The PDK used here is IHP SG13G2 with a modified .lib file: the timing, capacitance and power values were changed, while the .lef, .gds and wire RC files are unchanged. All results below are for the modified .lib, and differ from what the original PDK gives.

==> config.mk <==
export PLATFORM = ihp-sg13g2
export DESIGN_NAME = speed_cmp_bank_flat
export DESIGN_NICKNAME = d
export VERILOG_FILES = /design/src/rtl/speed_cmp_bank_if.sv /design/src/rtl/speed_cmp_bank.sv /design/src/flat_wrapper.sv
export SDC_FILE = /design/constraint.sdc
export NUM_CORES = 1
export LEC_CHECK = 0
export BUFFER_PORTS_ARGS = -buffer_cell sg13g2_buf_4
export CORE_ASPECT_RATIO = 1.2
export CORE_MARGIN = 20
export CORE_UTILIZATION = 60
export DETAILED_ROUTE_END_ITERATION = 10
export HOLD_SLACK_MARGIN = 0.06
export LIB_FILES = /design/modified/sg13g2_stdcell_typ_1p20V_25C.lib
export PLACE_DENSITY = 0.83
export REMOVE_ABC_BUFFERS = 1
export SLEW_MARGIN = 20
export SYNTH_ARGS = -nofsm -noshare
export SYNTH_HDL_FRONTEND = slang
export SYNTH_SLANG_ARGS = --single-unit
==> constraint.sdc <==
create_clock -name clk -period 1.92 [get_ports clk]
set_input_delay 0.096 -clock clk [delete_from_list [all_inputs] [get_ports clk]]
set_output_delay 0.096 -clock clk [all_outputs]
set_load 0.01 [all_outputs]
==> src/rtl/speed_cmp_bank_if.sv <==
// Sample/compare bus for speed_cmp_bank: strobed measurement inputs and
// per-channel region and sticky flags.
interface speed_cmp_bank_if #(
    parameter int WIDTH = 8,
    parameter int NCH   = 2
);
    logic                 en;
    logic [NCH*WIDTH-1:0] meas;
    logic [NCH*WIDTH-1:0] target;
    logic [NCH-1:0]       clr;
    logic [NCH-1:0]       below;
    logic [NCH-1:0]       inwin;
    logic [NCH-1:0]       above;
    logic [NCH-1:0]       sticky_below;
    logic [NCH-1:0]       sticky_above;
    logic                 irq;

    modport master (
        output en, meas, target, clr,
        input  below, inwin, above, sticky_below, sticky_above, irq
    );

    modport slave (
        input  en, meas, target, clr,
        output below, inwin, above, sticky_below, sticky_above, irq
    );
endinterface

==> src/rtl/speed_cmp_bank.sv <==
// Bank of NCH debounced window comparators: each channel classifies meas
// against target +/- TOL and commits a region after DEB matching samples.
module speed_cmp_bank #(
    parameter int WIDTH = 8,
    parameter int NCH   = 2,
    parameter int TOL   = 2,
    parameter int DEB   = 3
) (
    input  logic            clk,
    input  logic            reset,
    speed_cmp_bank_if.slave bus
);
    typedef enum logic [1:0] {
        ST_UNKNOWN,
        ST_BELOW,
        ST_INWIN,
        ST_ABOVE
    } state_t;

    localparam logic [WIDTH:0] TOL_W = (WIDTH+1)'(TOL);
    localparam logic [3:0]     DEB_C = 4'(DEB);

    state_t         state_q [NCH];
    state_t         state_d [NCH];
    state_t         cand_q  [NCH];
    state_t         cand_d  [NCH];
    state_t         raw     [NCH];
    logic [3:0]     cnt_q   [NCH];
    logic [3:0]     cnt_d   [NCH];
    logic [3:0]     cnt_inc [NCH];
    logic [WIDTH:0] meas_x  [NCH];
    logic [WIDTH:0] tgt_x   [NCH];

    logic [NCH-1:0] below_q;
    logic [NCH-1:0] inwin_q;
    logic [NCH-1:0] above_q;
    logic [NCH-1:0] sticky_below_q;
    logic [NCH-1:0] sticky_below_d;
    logic [NCH-1:0] sticky_above_q;
    logic [NCH-1:0] sticky_above_d;
    logic           irq_q;

    // One extra bit on both sides keeps meas+TOL and target+TOL from wrapping.
    always_comb begin
        for (int unsigned i = 0; i < NCH; i++) begin
            meas_x[i] = {1'b0, bus.meas[i*WIDTH +: WIDTH]};
            tgt_x[i]  = {1'b0, bus.target[i*WIDTH +: WIDTH]};
            if (meas_x[i] + TOL_W < tgt_x[i]) begin
                raw[i] = ST_BELOW;
            end else if (meas_x[i] > tgt_x[i] + TOL_W) begin
                raw[i] = ST_ABOVE;
            end else begin
                raw[i] = ST_INWIN;
            end
        end
    end

    always_comb begin
        for (int unsigned i = 0; i < NCH; i++) begin
            state_d[i] = state_q[i];
            cand_d[i]  = cand_q[i];
            cnt_d[i]   = cnt_q[i];
            cnt_inc[i] = '0;
            if (bus.en) begin
                if (raw[i] == state_q[i]) begin
                    cnt_d[i] = '0;
                end else begin
                    if (raw[i] == cand_q[i] && cnt_q[i] != '0) begin
                        cnt_inc[i] = cnt_q[i] + 4'd1;
                    end else begin
                        cand_d[i]  = raw[i];
                        cnt_inc[i] = 4'd1;
                    end
                    if (cnt_inc[i] == DEB_C) begin
                        state_d[i] = raw[i];
                        cnt_d[i]   = '0;
                    end else begin
                        cnt_d[i] = cnt_inc[i];
                    end
                end
            end
            // An entry on the same edge as clr keeps the flag set.
            sticky_below_d[i] = (state_d[i] == ST_BELOW && state_q[i] != ST_BELOW)
                                || (sticky_below_q[i] && !bus.clr[i]);
            sticky_above_d[i] = (state_d[i] == ST_ABOVE && state_q[i] != ST_ABOVE)
                                || (sticky_above_q[i] && !bus.clr[i]);
        end
    end

    always_ff @(posedge clk) begin
        if (reset) begin
            for (int unsigned i = 0; i < NCH; i++) begin
                state_q[i] <= ST_UNKNOWN;
                cand_q[i]  <= ST_INWIN;
                cnt_q[i]   <= '0;
            end
            below_q        <= '0;
            inwin_q        <= '0;
            above_q        <= '0;
            sticky_below_q <= '0;
            sticky_above_q <= '0;
            irq_q          <= 1'b0;
        end else begin
            for (int unsigned i = 0; i < NCH; i++) begin
                state_q[i] <= state_d[i];
                cand_q[i]  <= cand_d[i];
                cnt_q[i]   <= cnt_d[i];
                below_q[i] <= (state_d[i] == ST_BELOW);
                inwin_q[i] <= (state_d[i] == ST_INWIN);
                above_q[i] <= (state_d[i] == ST_ABOVE);
            end
            sticky_below_q <= sticky_below_d;
            sticky_above_q <= sticky_above_d;
            irq_q          <= (|sticky_below_d) || (|sticky_above_d);
        end
    end

    assign bus.below        = below_q;
    assign bus.inwin        = inwin_q;
    assign bus.above        = above_q;
    assign bus.sticky_below = sticky_below_q;
    assign bus.sticky_above = sticky_above_q;
    assign bus.irq          = irq_q;

endmodule

==> src/flat_wrapper.sv <==
// flat-port wrapper written by rule: the top's interface ports become plain ports
module speed_cmp_bank_flat 
#(
    parameter int WIDTH = 8,
    parameter int NCH   = 2,
    parameter int TOL   = 2,
    parameter int DEB   = 3
)
  (clk, reset, bus_en, bus_meas, bus_target, bus_clr, bus_below, bus_inwin, bus_above, bus_sticky_below, bus_sticky_above, bus_irq);
  speed_cmp_bank_if #(.WIDTH(WIDTH), .NCH(NCH)) bus_i ();
  input  logic clk;
  input  logic reset;
  input wire logic [$bits(bus_i.en)-1:0] bus_en;
  input wire logic [$bits(bus_i.meas)-1:0] bus_meas;
  input wire logic [$bits(bus_i.target)-1:0] bus_target;
  input wire logic [$bits(bus_i.clr)-1:0] bus_clr;
  output wire logic [$bits(bus_i.below)-1:0] bus_below;
  output wire logic [$bits(bus_i.inwin)-1:0] bus_inwin;
  output wire logic [$bits(bus_i.above)-1:0] bus_above;
  output wire logic [$bits(bus_i.sticky_below)-1:0] bus_sticky_below;
  output wire logic [$bits(bus_i.sticky_above)-1:0] bus_sticky_above;
  output wire logic [$bits(bus_i.irq)-1:0] bus_irq;
  assign bus_i.en = bus_en;
  assign bus_i.meas = bus_meas;
  assign bus_i.target = bus_target;
  assign bus_i.clr = bus_clr;
  assign bus_below = bus_i.below;
  assign bus_inwin = bus_i.inwin;
  assign bus_above = bus_i.above;
  assign bus_sticky_below = bus_i.sticky_below;
  assign bus_sticky_above = bus_i.sticky_above;
  assign bus_irq = bus_i.irq;
  speed_cmp_bank #(.WIDTH(WIDTH), .NCH(NCH), .TOL(TOL), .DEB(DEB)) u_core (.clk(clk), .reset(reset), .bus(bus_i));
endmodule
==> ihp-sg13g2_excerpts/config.mk <==
# From ihp-sg13g2/config.mk (excerpt)
# The design's config.mk overrides what is set with ?=.
export DONT_USE_CELLS += \
sg13g2_lgcp_1 \
sg13g2_sighold \
sg13g2_slgcp_1 \
sg13g2_dfrbp_2
export MIN_ROUTING_LAYER    ?= Metal2
export MAX_ROUTING_LAYER    ?= Metal5
==> ihp-sg13g2_excerpts/tech.lef <==
# From ihp-sg13g2/lef/sg13g2_tech.lef (excerpt)
LAYER Metal2
  TYPE ROUTING ;
  DIRECTION VERTICAL ;
  PITCH 0.48 ;
  WIDTH 0.20 ;
END Metal2
LAYER Metal3
  TYPE ROUTING ;
  DIRECTION HORIZONTAL ;
  PITCH 0.42 ;
  WIDTH 0.20 ;
END Metal3
LAYER Metal4
  TYPE ROUTING ;
  DIRECTION VERTICAL ;
  PITCH 0.48 ;
  WIDTH 0.20 ;
END Metal4
LAYER Metal5
  TYPE ROUTING ;
  DIRECTION HORIZONTAL ;
  PITCH 0.42 ;
  WIDTH 0.20 ;
END Metal5
# From ihp-sg13g2/lef/sg13g2_stdcell.lef (excerpt)
SITE CoreSite
  CLASS CORE ;
  SIZE 0.48 BY 3.78 ;
END CoreSite
==> ihp-sg13g2_excerpts/setRC.tcl <==
# From ihp-sg13g2/setRC.tcl (excerpt)
# Resistance in kohm and capacitance in pF, per um of wire. Final timing uses extracted values instead.
set_layer_rc -layer Metal2 -resistance 2.53519E-03 -capacitance 1.69121E-04
set_layer_rc -layer Metal3 -resistance 1.54329E-03 -capacitance 1.82832E-04
set_layer_rc -layer Metal4 -resistance 6.31424E-04 -capacitance 1.66454E-04
set_layer_rc -layer Metal5 -resistance 6.84051E-04 -capacitance 8.57431E-05
set_wire_rc -signal -resistance 2.07259E-03 -capacitance 1.73072E-04
set_wire_rc -clock -resistance 2.48603E-03 -capacitance 1.44812E-04
==> ihp-sg13g2_excerpts/modified/cells.lib <==
/* modified .lib: these are not the original PDK's values */
/* An excerpt, not the whole library; the values are the modified ones that the flow read. It holds,
   for a selection of cell families, the type with the most total area after synthesis of run 1. It
   also covers part of the worst setup path after layout of run 1. Delay tables are given for some
   arcs of that path, cut to the rows and columns near its slews and loads. Of an arc's conditions,
   only those that set its delay on the path are kept. Further tables are examples, with their first
   few index points only. Everything else is left out. */
/* /design/modified/sg13g2_stdcell_typ_1p20V_25C.lib (modified) */
library (sg13g2_stdcell_typ_1p20V_25C) {
  delay_model : table_lookup;
  capacitive_load_unit (1,pf);
  leakage_power_unit : "1pW";
  time_unit : "1ns";
  voltage_unit : "1V";
  nom_voltage : 1.2;
  power_lut_template (POWER_7x7ds1) {
    variable_1 : input_transition_time;
    variable_2 : total_output_net_capacitance;
  }
  lu_table_template (TIMING_DELAY_7x7ds1) {
    variable_1 : input_net_transition;
    variable_2 : total_output_net_capacitance;
  }
  power_lut_template (passive_POWER_7x1ds1) {
    variable_1 : input_transition_time;
  }
  cell (sg13g2_a21o_1) {
    area : 12.7008;
    pin (X) {
      direction : "output";
      function : "((A1*A2)+B1)";
      timing () {
        related_pin : "B1";
        timing_sense : positive_unate;
        timing_type : combinational;
        when : "(A1 * !A2)";
        cell_fall (TIMING_DELAY_7x7ds1) {
          index_1 ("0.0186, 0.0966, 0.174");
          index_2 ("0.001, 0.0234");
          values ( \
            "0.0838304, 0.14392", \
            "0.113972, 0.174408", \
            "0.135927, 0.197776" \
          );
        }
      }
    }
    pin (A1) {
      direction : "input";
      capacitance : 0.00252735;
    }
    pin (A2) {
      direction : "input";
      capacitance : 0.00261083;
    }
    pin (B1) {
      direction : "input";
      capacitance : 0.00244742;
    }
  }
  cell (sg13g2_a21oi_1) {
    area : 9.072;
    cell_leakage_power : 192.321;
    pin (Y) {
      direction : "output";
      function : "!((A1*A2)+B1)";
      internal_power () {
        related_pin : "B1";
        rise_power (POWER_7x7ds1) {
          index_1 ("0.0186, 0.0966, 0.174");
          index_2 ("0.001, 0.0234, 0.039");
          values ( \
            "0.00191816, 0.00230087, 0.00226557", \
            "0.00186732, 0.00208801, 0.00212909", \
            "0.00199903, 0.00202253, 0.00207343" \
          );
        }
      }
    }
    pin (A1) {
      direction : "input";
      capacitance : 0.00280295;
    }
    pin (A2) {
      direction : "input";
      capacitance : 0.00283603;
    }
    pin (B1) {
      direction : "input";
      capacitance : 0.00267681;
    }
  }
  cell (sg13g2_and2_1) {
    area : 9.072;
    cell_leakage_power : 195.406;
    pin (X) {
      direction : "output";
      function : "(A*B)";
    }
    pin (A) {
      direction : "input";
      capacitance : 0.00213575;
    }
    pin (B) {
      direction : "input";
      capacitance : 0.00213034;
    }
  }
  cell (sg13g2_and3_1) {
    area : 12.7008;
    pin (X) {
      direction : "output";
      function : "(A*B*C)";
      timing () {
        related_pin : "C";
        timing_sense : positive_unate;
        timing_type : combinational;
        cell_fall (TIMING_DELAY_7x7ds1) {
          index_1 ("0.0966, 0.174");
          index_2 ("0.001, 0.0234");
          values ( \
            "0.0677867, 0.10521", \
            "0.0842134, 0.122502" \
          );
        }
      }
    }
    pin (A) {
      direction : "input";
      capacitance : 0.00213;
    }
    pin (B) {
      direction : "input";
      capacitance : 0.0021121;
    }
    pin (C) {
      direction : "input";
      capacitance : 0.00211888;
    }
  }
  cell (sg13g2_buf_1) {
    area : 7.2576;
    cell_leakage_power : 136.793;
    pin (X) {
      direction : "output";
      function : "A";
      timing () {
        related_pin : "A";
        timing_sense : positive_unate;
        timing_type : combinational;
        cell_rise (TIMING_DELAY_7x7ds1) {
          index_1 ("0.0186, 0.0966");
          index_2 ("0.001, 0.0234, 0.039");
          values ( \
            "0.0402577, 0.0934052, 0.128702", \
            "0.0672092, 0.120875, 0.156229" \
          );
        }
      }
    }
    pin (A) {
      direction : "input";
      capacitance : 0.00165227;
    }
  }
  cell (sg13g2_dfrbpq_1) {
    area : 48.9888;
    cell_leakage_power : 684.091;
    pin (Q) {
      direction : "output";
      function : "IQ";
      timing () {
        related_pin : "CLK";
        timing_sense : non_unate;
        timing_type : rising_edge;
        cell_rise (TIMING_DELAY_7x7ds1) {
          index_1 ("0.0186, 0.0966");
          index_2 ("0.001, 0.0234");
          values ( \
            "0.143807, 0.203832", \
            "0.178372, 0.238926" \
          );
        }
      }
    }
    pin (CLK) {
      direction : "input";
      capacitance : 0.00268659;
      internal_power () {
        rise_power (passive_POWER_7x1ds1) {
          index_1 ("0.0186, 0.0966");
          values ( \
            "0.0102735, 0.00991427" \
          );
        }
      }
    }
    pin (D) {
      direction : "input";
      capacitance : 0.00137703;
    }
    pin (RESET_B) {
      direction : "input";
      capacitance : 0.00493406;
    }
    ff (IQ,IQN) {
      clear : "RESET_B'";
      clocked_on : "CLK";
      next_state : "D";
    }
  }
  cell (sg13g2_inv_1) {
    area : 5.4432;
    cell_leakage_power : 68.6735;
    pin (Y) {
      direction : "output";
      function : "!(A)";
      timing () {
        related_pin : "A";
        timing_sense : negative_unate;
        timing_type : combinational;
        cell_rise (TIMING_DELAY_7x7ds1) {
          index_1 ("0.0186, 0.0966");
          index_2 ("0.001, 0.0234");
          values ( \
            "0.0207703, 0.0857459", \
            "0.0402317, 0.128653" \
          );
        }
      }
    }
    pin (A) {
      direction : "input";
      capacitance : 0.00312552;
    }
  }
  cell (sg13g2_mux2_1) {
    area : 18.144;
    cell_leakage_power : 342.411;
    pin (X) {
      direction : "output";
      function : "(!S*A0)+(S*A1)";
      timing () {
        related_pin : "A0";
        timing_sense : positive_unate;
        timing_type : combinational;
        cell_rise (TIMING_DELAY_7x7ds1) {
          index_1 ("0.0186, 0.0966");
          index_2 ("0.001, 0.0234");
          values ( \
            "0.0738744, 0.139909", \
            "0.107082, 0.173428" \
          );
        }
      }
    }
    pin (A0) {
      direction : "input";
      capacitance : 0.0030308;
    }
    pin (A1) {
      direction : "input";
      capacitance : 0.00314422;
    }
    pin (S) {
      direction : "input";
      capacitance : 0.00550484;
    }
  }
  cell (sg13g2_nand2_1) {
    area : 7.2576;
    cell_leakage_power : 100.745;
    pin (Y) {
      direction : "output";
      function : "!(A*B)";
    }
    pin (A) {
      direction : "input";
      capacitance : 0.00317452;
    }
    pin (B) {
      direction : "input";
      capacitance : 0.00327593;
    }
  }
  cell (sg13g2_nand4_1) {
    area : 10.8864;
    pin (Y) {
      direction : "output";
      function : "!(A*B*C*D)";
      timing () {
        related_pin : "B";
        timing_sense : negative_unate;
        timing_type : combinational;
        cell_fall (TIMING_DELAY_7x7ds1) {
          index_1 ("0.0186, 0.0966");
          index_2 ("0.001, 0.0234");
          values ( \
            "0.0719354, 0.25169", \
            "0.0980755, 0.284037" \
          );
        }
      }
    }
    pin (A) {
      direction : "input";
      capacitance : 0.00315813;
    }
    pin (B) {
      direction : "input";
      capacitance : 0.00331137;
    }
    pin (C) {
      direction : "input";
      capacitance : 0.00333198;
    }
    pin (D) {
      direction : "input";
      capacitance : 0.00329927;
    }
  }
  cell (sg13g2_nor2_1) {
    area : 7.2576;
    cell_leakage_power : 135.165;
    pin (Y) {
      direction : "output";
      function : "!(A+B)";
      timing () {
        related_pin : "A";
        timing_sense : negative_unate;
        timing_type : combinational;
        cell_rise (TIMING_DELAY_7x7ds1) {
          index_1 ("0.0186, 0.0966, 0.174");
          index_2 ("0.001, 0.0234");
          values ( \
            "0.0276856, 0.114125", \
            "0.043303, 0.134666", \
            "0.0517889, 0.152589" \
          );
        }
      }
    }
    pin (A) {
      direction : "input";
      capacitance : 0.00255417;
    }
    pin (B) {
      direction : "input";
      capacitance : 0.00245201;
    }
  }
  cell (sg13g2_o21ai_1) {
    area : 9.072;
    cell_leakage_power : 206.423;
    pin (Y) {
      direction : "output";
      function : "!((A1+A2)*B1)";
      timing () {
        related_pin : "A1";
        timing_sense : negative_unate;
        timing_type : combinational;
        cell_rise (TIMING_DELAY_7x7ds1) {
          index_1 ("0.0186, 0.0966");
          index_2 ("0.001, 0.0234");
          values ( \
            "0.0454522, 0.152066", \
            "0.0648368, 0.174102" \
          );
        }
      }
      internal_power () {
        related_pin : "B1";
        rise_power (POWER_7x7ds1) {
          index_1 ("0.0186, 0.0966");
          index_2 ("0.001, 0.0234");
          values ( \
            "0.00176066, 0.00229458", \
            "0.00160122, 0.0020492" \
          );
        }
      }
    }
    pin (A1) {
      direction : "input";
      capacitance : 0.00269724;
    }
    pin (A2) {
      direction : "input";
      capacitance : 0.00267248;
    }
    pin (B1) {
      direction : "input";
      capacitance : 0.0025677;
    }
  }
  cell (sg13g2_or2_1) {
    area : 9.072;
    cell_leakage_power : 135.576;
    pin (X) {
      direction : "output";
      function : "(A+B)";
    }
    pin (A) {
      direction : "input";
      capacitance : 0.00190094;
    }
    pin (B) {
      direction : "input";
      capacitance : 0.00176878;
    }
  }
  cell (sg13g2_or4_1) {
    area : 14.5152;
    pin (X) {
      direction : "output";
      function : "(A+B+C+D)";
      timing () {
        related_pin : "B";
        timing_sense : positive_unate;
        timing_type : combinational;
        cell_fall (TIMING_DELAY_7x7ds1) {
          index_1 ("0.0186, 0.0966, 0.174");
          index_2 ("0.001, 0.0234");
          values ( \
            "0.117861, 0.174368", \
            "0.135103, 0.191712", \
            "0.147977, 0.204982" \
          );
        }
      }
    }
    pin (A) {
      direction : "input";
      capacitance : 0.00199264;
    }
    pin (B) {
      direction : "input";
      capacitance : 0.00192281;
    }
    pin (C) {
      direction : "input";
      capacitance : 0.00189758;
    }
    pin (D) {
      direction : "input";
      capacitance : 0.00183436;
    }
  }
  cell (sg13g2_tiehi) {
    area : 7.2576;
    cell_leakage_power : 99.293;
    pin (L_HI) {
      direction : "output";
      function : "1";
    }
  }
  cell (sg13g2_xnor2_1) {
    area : 14.5152;
    cell_leakage_power : 370.057;
    pin (Y) {
      direction : "output";
      function : "!(A^B)";
      timing () {
        related_pin : "A";
        timing_sense : non_unate;
        timing_type : combinational;
        cell_rise (TIMING_DELAY_7x7ds1) {
          index_1 ("0.0186, 0.0966, 0.174");
          index_2 ("0.001, 0.0234, 0.039");
          values ( \
            "0.0402531, 0.137947, 0.204497", \
            "0.060634, 0.161751, 0.22857", \
            "0.0732949, 0.182312, 0.249708" \
          );
        }
      }
    }
    pin (A) {
      direction : "input";
      capacitance : 0.00505961;
    }
    pin (B) {
      direction : "input";
      capacitance : 0.00457948;
    }
  }
}
# results with the modified .lib
* Cells and area after synthesis of run 1, for the excerpt's cell types
** Instances and area
- dfrbpq_1 :: count 27, total area 1322.7 µm²
- o21ai_1 :: count 44, total area 399.2 µm²
- a21oi_1 :: count 27, total area 244.9 µm²
- nand2_1 :: count 33, total area 239.5 µm²
- buf_1 :: count 32, total area 232.2 µm²
- nor2_1 :: count 32, total area 232.2 µm²
- a21o_1 :: count 12, total area 152.4 µm²
- inv_1 :: count 28, total area 152.4 µm²
- and2_1 :: count 13, total area 117.9 µm²
- and3_1 :: count 9, total area 114.3 µm²
- xnor2_1 :: count 7, total area 101.6 µm²
- nand4_1 :: count 9, total area 98.0 µm²
- or2_1 :: count 8, total area 72.6 µm²
- mux2_1 :: count 3, total area 54.4 µm²
- or4_1 :: count 1, total area 14.5 µm²
- tiehi :: count 1, total area 7.3 µm²
- other types (21) :: count 131, total area 1531.1 µm²
- total :: count 417, total area 5087.3 µm²

* Cell delays on the worst setup path of the routed design of run 1
Loads are pin plus wire capacitance. Wire resistance can move a delay away from a plain table lookup.
** Launch
- Kind :: input to register
- Arrival at the input port :: 0.0960 ns
** Arc by arc
- buf_4 :: timing arc A to X, edge in and out rise to rise, wire delay to the input 0.0001 ns, slew at the input 0.0001 ns, fanout 5, load capacitance 0.0158 pF, arc delay 0.0591 ns, output arrival 0.1552 ns
- buf_1 :: timing arc A to X, edge in and out rise to rise, wire delay to the input 0.0000 ns, slew at the input 0.0256 ns, fanout 5, load capacitance 0.0191 pF, arc delay 0.0856 ns, output arrival 0.2408 ns
- nand4_1 :: timing arc B to Y, edge in and out rise to fall, wire delay to the input 0.0002 ns, slew at the input 0.0690 ns, fanout 2, load capacitance 0.0109 pF, arc delay 0.1702 ns, output arrival 0.4111 ns
- and3_1 :: timing arc C to X, edge in and out fall to fall, wire delay to the input 0.0001 ns, slew at the input 0.1537 ns, fanout 1, load capacitance 0.0026 pF, arc delay 0.0827 ns, output arrival 0.4939 ns
- or4_1 :: timing arc B to X, edge in and out fall to fall, wire delay to the input 0.0000 ns, slew at the input 0.0156 ns, fanout 2, load capacitance 0.0094 pF, arc delay 0.1384 ns, output arrival 0.6323 ns
- a221oi_1 :: timing arc C1 to Y, edge in and out fall to rise, wire delay to the input 0.0001 ns, slew at the input 0.0395 ns, fanout 1, load capacitance 0.0052 pF, arc delay 0.0928 ns, output arrival 0.7252 ns
- a221oi_1 :: timing arc B2 to Y, edge in and out rise to fall, wire delay to the input 0.0000 ns, slew at the input 0.1243 ns, fanout 2, load capacitance 0.0078 pF, arc delay 0.1110 ns, output arrival 0.8362 ns
- buf_1 :: timing arc A to X, edge in and out fall to fall, wire delay to the input 0.0000 ns, slew at the input 0.0878 ns, fanout 6, load capacitance 0.0218 pF, arc delay 0.1085 ns, output arrival 0.9448 ns
- buf_1 :: timing arc A to X, edge in and out fall to fall, wire delay to the input 0.0002 ns, slew at the input 0.0617 ns, fanout 8, load capacitance 0.0301 pF, arc delay 0.1147 ns, output arrival 1.0598 ns
- a21o_1 :: timing arc B1 to X, edge in and out fall to fall, wire delay to the input 0.0004 ns, slew at the input 0.0804 ns, fanout 1, load capacitance 0.0045 pF, arc delay 0.1172 ns, output arrival 1.1773 ns
- o21ai_1 :: timing arc A1 to Y, edge in and out fall to rise, wire delay to the input 0.0000 ns, slew at the input 0.0304 ns, fanout 3, load capacitance 0.0118 pF, arc delay 0.0998 ns, output arrival 1.2771 ns
- nand3_1 :: timing arc C to Y, edge in and out rise to fall, wire delay to the input 0.0001 ns, slew at the input 0.1001 ns, fanout 3, load capacitance 0.0112 pF, arc delay 0.1494 ns, output arrival 1.4265 ns
- o21ai_1 :: timing arc A2 to Y, edge in and out fall to rise, wire delay to the input 0.0001 ns, slew at the input 0.1266 ns, fanout 1, load capacitance 0.0017 pF, arc delay 0.0689 ns, output arrival 1.4955 ns
** End of the path
- Arrival time :: 1.4955 ns
- Required time :: 1.9625 ns
- Slack :: 0.4670 ns

# results with the modified .lib
==> impl_metrics.env, run 1 <==
export IMPL_rsz0062_at_grt="no"
export IMPL_root_buffer="buf_4"
export IMPL_finClkSkew_ps=4.33
export IMPL_grt_max_degree=9
export IMPL_cts_sinks=27
export IMPL_die_h_um=141
export IMPL_arrival_ps=1500
export IMPL_holdPathStages=3
export IMPL_min_period_over_period_pct=75.7
export IMPL_start_util_pct=64.5
export IMPL_rr_worst_depth=9
export IMPL_p_per_area_nw_per_um2=237
export IMPL_yosysTopAreaCell="dfrbpq_1"
export IMPL_place_ws_ps=336
export IMPL_routed_wl_metal4_um=500
export IMPL_drt_iter0_drc=167
export IMPL_nFillCells=438
export IMPL_power_leakage_nw=254
export IMPL_syn_inst=417
export IMPL_place_hpwl_um=7660
export IMPL_taps=0
export IMPL_wl_metal2_um=5540
export IMPL_via_count=2784
export IMPL_clk_latency_ps=150
export IMPL_antenna_found_initial=0
export IMPL_coreArea_sq_um=7890
export IMPL_cts_clk_slew_worst_paths_ps=40
export IMPL_maxCapViolations=0
export IMPL_final_area_sq_um=5650
export IMPL_tightest_slew_ps=254
export IMPL_fmax_mhz=688
export IMPL_crit_path_max_fanout=8
export IMPL_yosysSeqAreaShare_pct=26.0
export IMPL_stdcell_count=466
export IMPL_ir_drop_mv=2.33
export IMPL_n_antenna_cell=0
export IMPL_clockBufferDepth=2
export IMPL_fin_nets=504
export IMPL_startpoint_type="input pin"
export IMPL_postPlaceCellArea_sq_um=5550
export IMPL_netlist_area_leader_share_pct=26.0
export IMPL_dp_cells=459
export IMPL_track_usage_pct=7.20
export IMPL_final_max_slew_violation_count=0
export IMPL_pin_count=48
export IMPL_crit_required_ps=1960
export IMPL_htree_levels=2
export IMPL_setup_viol=0
export IMPL_finalWeightedCongestion=0.505
export IMPL_synth_warnings=1
export IMPL_die_area_sq_um=17500
export IMPL_cts_resized_gates=0
export IMPL_period_minus_slack_ps=1450
export IMPL_ys_ff_latch=27
export IMPL_avgSynthCellArea_sq_um=12.2
export IMPL_finalSetupTns_ps=0
export IMPL_crit_path_end_kind="flip-flop"
export IMPL_wl_metal3_um=3150
export IMPL_synth_cell_types=37
export IMPL_crit_type="in -> reg"
export IMPL_final_antenna_net_count=0
export IMPL_cts_made_buffers=5
export IMPL_grt_pass1_wl_um=15100
export IMPL_fp_dieW_um=124
export IMPL_drive_above_1_share_pct=13.1
export IMPL_io_buffer_count=47
export IMPL_fanout_violations=0
export IMPL_hold_violations=0
export IMPL_drt_vias_per_instance=5.97
export IMPL_hp_class="in -> reg"
export IMPL_grt_overflow=0
export IMPL_status="finished, final reports clean"
export IMPL_setup_ws_ps=467
export IMPL_drt_wirelength_per_cell_um=19.8
export IMPL_first_pass_iters=4
export IMPL_synth_top_cells_by_area="dfrbpq_1, o21ai_1, a21oi_1"
export IMPL_grt_pass1_vias=2588
export IMPL_row_count=25
export IMPL_max_slew_margin_pct=89.9
export IMPL_synth_area_sq_um=5090
export IMPL_drc=0
export IMPL_wl_um=9210
export IMPL_cts_tree="built"
export IMPL_syn_to_final_growth_pct=11.1
layer usage:
metal	up-vias	share of wire, %	GRT usage, %
Metal1	1499	-	-
Metal4	3	5.4	0.298
Metal3	95	34	8.52
Metal2	1187	60	21.9
Metal5	-	0.26	0
kinds of logic after synthesis:
kind of cell / Yosys count / synth area share, %
AND/OR/NAND/NOR: 194 / 35.0
AO/OA/AOI/OAI: 101 / 20.3
buffers and inverters: 78 / 13.8
flip-flops: 27 / 26.0
XOR/XNOR: 13 / 3.71
multiplexers: 3 / 1.07
other: 1 / 0.143
worst paths after layout:
path / startpoint / end / slack (ps)
setup / recovery: bus_meas[10] / u_core.bus.sticky_above[1]$_SDFF_PP0_ / 470
hold / removal: bus_en / u_core.cand_q[0][1]$_SDFFE_PP1P_ / 110
setup reg to reg: u_core.cnt_q[0][6]$_SDFFE_PP0P_ / u_core.bus.above[1]$_SDFF_PP0_ / 820
hold reg to reg: u_core.bus.sticky_below[1]$_SDFF_PP0_ / u_core.bus.sticky_below[1]$_SDFF_PP0_ / 260
through the flow:
| stage | power, mW | hold slack (ps) | utilization [%] |
|---|---|---|---|
| global placement | 1.05 | 222 | 70.3 |
| finish | 1.34 | 108 | 71.6 |
| CTS | 1.34 | 63.4 | 71.4 |
| global route | 1.40 | 111 | 71.6 |
| detailed placement | 1.05 | 223 | 70.3 |
| floorplan | 0.918 | 141 | - |
cells in the final DEF (no fill, tap or decap), drive strengths merged, types with 2 or more instances in the layout:
cell type,instances
buf,70
o21ai,44
nand2,34
nor2,33
inv,30
a21oi,27
dfrbpq,27
tiehi,27
nand3,25
nor2b,20
nand2b,16
and2,13
a21o,12
nor3,12
a221oi,11
nand4,9
and3,9
or2,8
a22oi,7
xnor2,7
xor2,6
and4,6
or3,3
mux2,3
nor4,3
nand3b,2
synth_stat cells:
cell type,count
a21o_1,12
a21oi_1,27
a221oi_1,11
a22oi_1,7
and2_1,13
and3_1,9
and4_1,6
buf_1,32
buf_16,2
buf_2,5
buf_4,5
buf_8,4
dfrbpq_1,27
inv_1,28
inv_2,2
mux2_1,3
nand2_1,33
nand2_2,1
nand2b_1,15
nand2b_2,1
nand3_1,25
nand3b_1,2
nand4_1,9
nor2_1,32
nor2_2,1
nor2b_1,18
nor2b_2,2
nor3_1,12
nor4_1,2
nor4_2,1
o21ai_1,44
or2_1,8
or3_1,3
or4_1,1
tiehi,1
xnor2_1,7
xor2_1,6
critical path: stages:
cell,delay [ps]
buf_4,60
buf_1,90
nand4_1,170
and3_1,80
or4_1,140
a221oi_1,90
a221oi_1,110
buf_1,110
buf_1,110
a21o_1,120
o21ai_1,100
nand3_1,150
o21ai_1,70
sequential cells by signal, indices dropped and copies added (netlist names):
| register | flops |
|---|---|
| u_core.bus.sticky_above | 2 |
| u_core.bus.above | 2 |
| u_core.bus.irq | 1 |
| u_core.state_q | 4 |
| u_core.bus.inwin | 2 |
| u_core.cand_q | 4 |
| u_core.cnt_q | 8 |
| u_core.bus.sticky_below | 2 |
| u_core.bus.below | 2 |
where the power goes:
group | internal, mW | total, mW | switching (mW)
registers | 0.720 | 0.734 | 0.0143
logic | 0.157 | 0.317 | 0.160
clock network | 0.164 | 0.287 | 0.123
repair_timing:
item | CTS | global route
endpoints found under the hold margin | 0 | 1
hold buffers | 0 | 1
setup buffers | 0 | 0
area by class of cell:
class                      count  area [sq um]  share of cell area (%)
multi-input combinational    311          3060                    54.1
sequential                    27          1320                    23.4
clock buffer                   6          87.1                    1.54
tie                           27           196                    3.47
timing repair buffer          65           822                    14.5
inverter                      30           167                    2.95
Power figures use the tool's default switching activity.
==> run 2, diff against run 1 <==
Settings changed: CORE_UTILIZATION 60 to 59, PLACE_DENSITY 0.83 to 0.82.
Clock period 1.92 ns to 1.5 ns, I/O delays scaled along.
# results with the modified .lib
==> run 2 against run 1 <==
Non-clock buffer count is 2 higher. Sequential power grew 28%. Via count is 3.2% lower. Critical path depth decreased by 1. Register-to-register slack worse by 390 ps. Global-route usage down 0.25 points.
==> impl_metrics.env, run 2 (synthesized netlist as in run 1, its figures left out) <==
export IMPL_status="finished, final reports clean"
export IMPL_hold_violations=0
export IMPL_drt_wirelength_per_cell_um=18.9
export IMPL_power_leakage_nw=309
export IMPL_drt_vias_per_instance=5.76
export IMPL_crit_type="in -> reg"
export IMPL_io_buffer_count=47
export IMPL_finalWeightedCongestion=0.500
export IMPL_setup_viol=0
export IMPL_startpoint_type="input pin"
export IMPL_largest_register_ffs=8
export IMPL_maxCapViolations=0
export IMPL_crit_start="bus_meas[11]"
export IMPL_antenna_found_initial=0
export IMPL_fp_dieW_um=125
export IMPL_worst_path_largest_cell_delay_ps=170
export IMPL_crit_required_ps=1530
export IMPL_period_minus_slack_ps=1330
export IMPL_worstHoldStart="bus_en"
export IMPL_cts_hold_buf=0
export IMPL_grt_max_degree=9
export IMPL_nFillCells=438
export IMPL_cts_sinks=27
export IMPL_track_usage_pct=6.95
export IMPL_rr_worst_depth=9
export IMPL_final_max_slew_violation_count=0
export IMPL_cts_tree="built"
export IMPL_grt_overflow=0
export IMPL_die_h_um=142
export IMPL_place_ws_ps=10.7
export IMPL_first_pass_iters=4
export IMPL_reg_top3="u_core.cnt_q (8), u_core.cand_q (4), u_core.state_q (4)"
export IMPL_fmax_mhz=750
export IMPL_finClkSkew_ps=4.82
export IMPL_grt_pass1_vias=2576
export IMPL_max_slew_margin_pct=91.7
export IMPL_largest_register="u_core.cnt_q"
export IMPL_clockBufferDepth=2
export IMPL_layout_common_cells="buf_4, o21ai_1, nand2_1"
export IMPL_min_period_over_period_pct=88.9
export IMPL_crit_cells=12
export IMPL_setup_ws_ps=167
export IMPL_drive_above_1_share_pct=13.0
export IMPL_crit_path_cell_trace="buf_4, buf_1, nand2b_1, o21ai_1, a221oi_1, a221oi_1, o21ai_1, buf_1, xnor2_1, a21o_1, nand4_1, nand3_1"
export IMPL_root_buffer="buf_4"
export IMPL_n_antenna_cell=0
export IMPL_r2r_start="u_core.cnt_q[0][6]$_SDFFE_PP0P_"
export IMPL_crit_path_max_fanout=7
export IMPL_cts_clk_slew_worst_paths_ps=40
export IMPL_cts_made_buffers=5
export IMPL_start_util_pct=61.3
export IMPL_syn_to_final_growth_pct=11.2
export IMPL_rsz0062_at_grt="no"
export IMPL_crit_family="compound AO/OA/AOI/OAI gates"
export IMPL_p_per_area_nw_per_um2=300
export IMPL_row_count=26
export IMPL_final_antenna_net_count=0
export IMPL_total_power_mw=1.70
export IMPL_arrival_ps=1370
export IMPL_postCtsSetupBuffers=0
export IMPL_die_area_sq_um=17700
export IMPL_via_count=2696
export IMPL_ir_drop_mv=10.8
export IMPL_clk_latency_ps=150
export IMPL_coreArea_sq_um=8300
export IMPL_holdPathStages=3
export IMPL_place_hpwl_um=7450
export IMPL_grt_pass1_wl_um=14800
export IMPL_crit_path_end_kind="flip-flop"
export IMPL_worst_path_buf_inv=3
export IMPL_taps=0
export IMPL_htree_levels=2
export IMPL_fanout_violations=0
export IMPL_regToRegSetupSlack_ps=430
export IMPL_tightest_slew_ps=209
export IMPL_final_common_cell="buf_4"
export IMPL_crit_slowest_cell="a21o_1"
export IMPL_drc=0
export IMPL_cts_resized_gates=0
export IMPL_fin_nets=506
export IMPL_wl_um=8830
export IMPL_hp_class="in -> reg"
export IMPL_pin_count=48
export IMPL_drt_iter0_drc=138
run 2: worst paths after layout:
check,endpoint
setup / recovery,u_core.cnt_q[0][5]$_SDFFE_PP0P_
hold / removal,u_core.cand_q[0][1]$_SDFFE_PP1P_
setup reg to reg,u_core.bus.above[1]$_SDFF_PP0_
hold reg to reg,u_core.bus.sticky_below[1]$_SDFF_PP0_
run 2: stage by stage:
step | util, % | TNS [ps] | cells | hold slack, ps | cell area (sq um)
floorplan | - | -608 | 395 | 120 | 4740
global placement | 67.1 | 0 | 462 | 246 | 5570
detailed placement | 67.1 | 0 | 462 | 251 | 5570
CTS | 68.1 | 0 | 468 | 89.3 | 5660
global route | 68.1 | 0 | 468 | 97.9 | 5660
finish | 68.1 | 0 | 468 | 94.1 | 5660
run 2: worst min-delay path: stages:
cell	delay (ps)
buf_4	60
o21ai_1	30
a21oi_1	50
run 2: per-layer routing:
metal	vias up	routed length (um)	track usage (%)
Metal1	1510	-	-
Metal2	1132	5410	21.1
Metal3	54	3100	8.53
Metal4	0	326	0
Metal5	-	0	0
run 2: area by class of cell:
cell class | instances | area [sq um] | area share [%]
clock buffer | 6 | 87.1 | 1.54
inverter | 30 | 167 | 2.95
multi-input combinational | 311 | 3060 | 54.0
sequential | 27 | 1320 | 23.4
tie | 27 | 196 | 3.46
timing repair buffer | 67 | 827 | 14.6
run 2: power breakdown:
group	switching (mW)	internal, mW
Combinational	0.202	0.203
Sequential	0.0179	0.922
Clock	0.143	0.209
==> run 3, diff against run 2 <==
Settings changed: BUFFER_PORTS_ARGS -buffer_cell sg13g2_buf_4 to -buffer_cell sg13g2_buf_1, CTS_CLUSTER_SIZE from default to 6, PLACE_DENSITY 0.82 to default, PLACE_DENSITY_LB_ADDON from default to 0.05.
# results with the modified .lib
==> run 3 against run 2 <==
Total power decreased by 2.3%. Global-route usage about the same. Critical path type unchanged. Sequential cell count unchanged. Core utilization decreased by 3.8 points. Combinational power decreased by 8.4%. Non-clock buffer count increased by 3. Clock power decreased by 1%. Cell count increased by 0.64%. Sequential share of layout area increased by 1.4 points. Critical endpoint is now u_core.bus.sticky_above[1]$_SDFF_PP0_. Largest power group unchanged. Count of clock-buffer cells in the layout unchanged. Hold slack improved by 4.5 ps. Fmax increased by 1.7%.
==> impl_metrics.env, run 3 (synthesized netlist as in run 1, its figures left out) <==
export IMPL_final_common_cell="buf_1"
export IMPL_wl_um=8910
export IMPL_taps=0
export IMPL_status="finished, final reports clean"
export IMPL_track_usage_pct=6.96
export IMPL_postLayoutCoreUtil_pct=64.4
export IMPL_final_antenna_net_count=0
export IMPL_drt_vias_per_instance=5.76
export IMPL_pin_count=48
export IMPL_stdcell_count=471
export IMPL_io_buffer_count=47
export IMPL_layout_common_cells="buf_1, o21ai_1, nand2_1"
export IMPL_period_minus_slack_ps=1310
export IMPL_first_pass_iters=4
export IMPL_htree_levels=2
export IMPL_power_leakage_nw=326
export IMPL_grt_overflow=0
export IMPL_grt_pass1_vias=2591
export IMPL_row_count=26
export IMPL_maxCapViolations=0
export IMPL_setup_ws_ps=188
export IMPL_finalSetupTns_ps=0
export IMPL_postPlaceCellArea_sq_um=5260
export IMPL_hp_class="in -> reg"
export IMPL_crit_path_max_fanout=8
export IMPL_seq_area_sq_um=1320
export IMPL_via_count=2714
export IMPL_clk_latency_ps=150
export IMPL_place_hpwl_um=7440
export IMPL_grt_pass1_wl_um=14600
export IMPL_arrival_ps=1350
export IMPL_die_h_um=142
export IMPL_fp_dieW_um=125
export IMPL_routed_wl_metal4_um=239
export IMPL_wl_metal3_um=3280
export IMPL_ir_drop_mv=2.47
export IMPL_startpoint_type="input pin"
export IMPL_finClkSkew_ps=3.00
export IMPL_setup_viol=0
export IMPL_cts_made_buffers=5
export IMPL_fanout_violations=0
export IMPL_tightest_slew_ps=217
export IMPL_cts_tree="built"
export IMPL_crit_path_end_kind="flip-flop"
export IMPL_grt_max_degree=9
export IMPL_nFillCells=482
export IMPL_cts_clk_slew_worst_paths_ps=40
export IMPL_fin_nets=509
export IMPL_multi_input_comb_area_sq_um=3060
export IMPL_cts_sinks=27
export IMPL_finalWeightedCongestion=0.497
export IMPL_drive_above_1_share_pct=3.82
export IMPL_syn_to_final_growth_pct=5.03
export IMPL_total_power_mw=1.66
export IMPL_final_area_sq_um=5340
export IMPL_n_antenna_cell=0
export IMPL_reg_top3="u_core.cnt_q (8), u_core.cand_q (4), u_core.state_q (4)"
export IMPL_drt_iter0_drc=149
export IMPL_die_area_sq_um=17700
export IMPL_whs_ps=98.6
export IMPL_rsz0062_at_grt="no"
export IMPL_hold_violations=0
export IMPL_wl_metal2_um=5390
export IMPL_coreArea_sq_um=8300
export IMPL_drc=0
export IMPL_largest_register="u_core.cnt_q"
export IMPL_max_slew_margin_pct=91.3
export IMPL_place_ws_ps=27.9
export IMPL_fmax_mhz=762
export IMPL_largest_register_ffs=8
export IMPL_root_buffer="buf_4"
export IMPL_start_util_pct=61.3
export IMPL_top_layer_used="Metal4"
export IMPL_crit_type="in -> reg"
export IMPL_drt_wirelength_per_cell_um=18.9
export IMPL_final_max_slew_violation_count=0
export IMPL_antenna_found_initial=0
export IMPL_clockBufferDepth=2
export IMPL_dp_cells=465
export IMPL_cts_resized_gates=0
export IMPL_crit_required_ps=1540
export IMPL_p_per_area_nw_per_um2=310
export IMPL_min_period_over_period_pct=87.4
## run 3: routing by layer
metal	track usage, %	vias to the layer above
Metal5	0	-
Metal4	0	0
Metal3	8.97	47
Metal2	20.5	1152
Metal1	-	1515
## run 3: worst paths after layout
path / cells past startpoint / end / slack [ps] / startpoint
max reg2reg: 9 / u_core.bus.above[1]$_SDFF_PP0_ / 380 / u_core.cnt_q[0][6]$_SDFFE_PP0P_
min reg2reg: 2 / u_core.bus.sticky_below[1]$_SDFF_PP0_ / 260 / u_core.bus.sticky_below[1]$_SDFF_PP0_
min: 4 / u_core.bus.sticky_below[1]$_SDFF_PP0_ / 100 / bus_clr[1]
max: 13 / u_core.bus.sticky_above[1]$_SDFF_PP0_ / 190 / bus_meas[10]
## run 3: critical path: stages
cell	delay [ps]
buf_1	70
buf_1	100
nand4_1	130
and3_1	70
or4_1	130
a221oi_1	80
a221oi_1	110
buf_2	100
buf_2	80
a21o_1	100
o21ai_1	100
nand3_1	130
o21ai_1	70
## run 3: final cells by class
class                           instances  share of cell area, %
Tie cell                               27                   3.67
Sequential cell                        27                   24.8
Multi-Input combinational cell        311                   57.2
Clock buffer                            6                   1.63
Inverter                               30                   3.12
Timing Repair Buffer                   70                   9.64
## run 3: power breakdown
| group | internal [mW] | switching, mW | total [mW] |
|---|---|---|---|
| combinational | 0.167 | 0.204 | 0.371 |
| clock | 0.209 | 0.138 | 0.348 |
| sequential | 0.923 | 0.0174 | 0.940 |
| total | 1.30 | 0.360 | 1.66 |
## run 3: timing repair
action,4_1_cts,5_1_grt
setup buffers,0,0
hold buffers,0,0
setup endpoints to repair,0,1
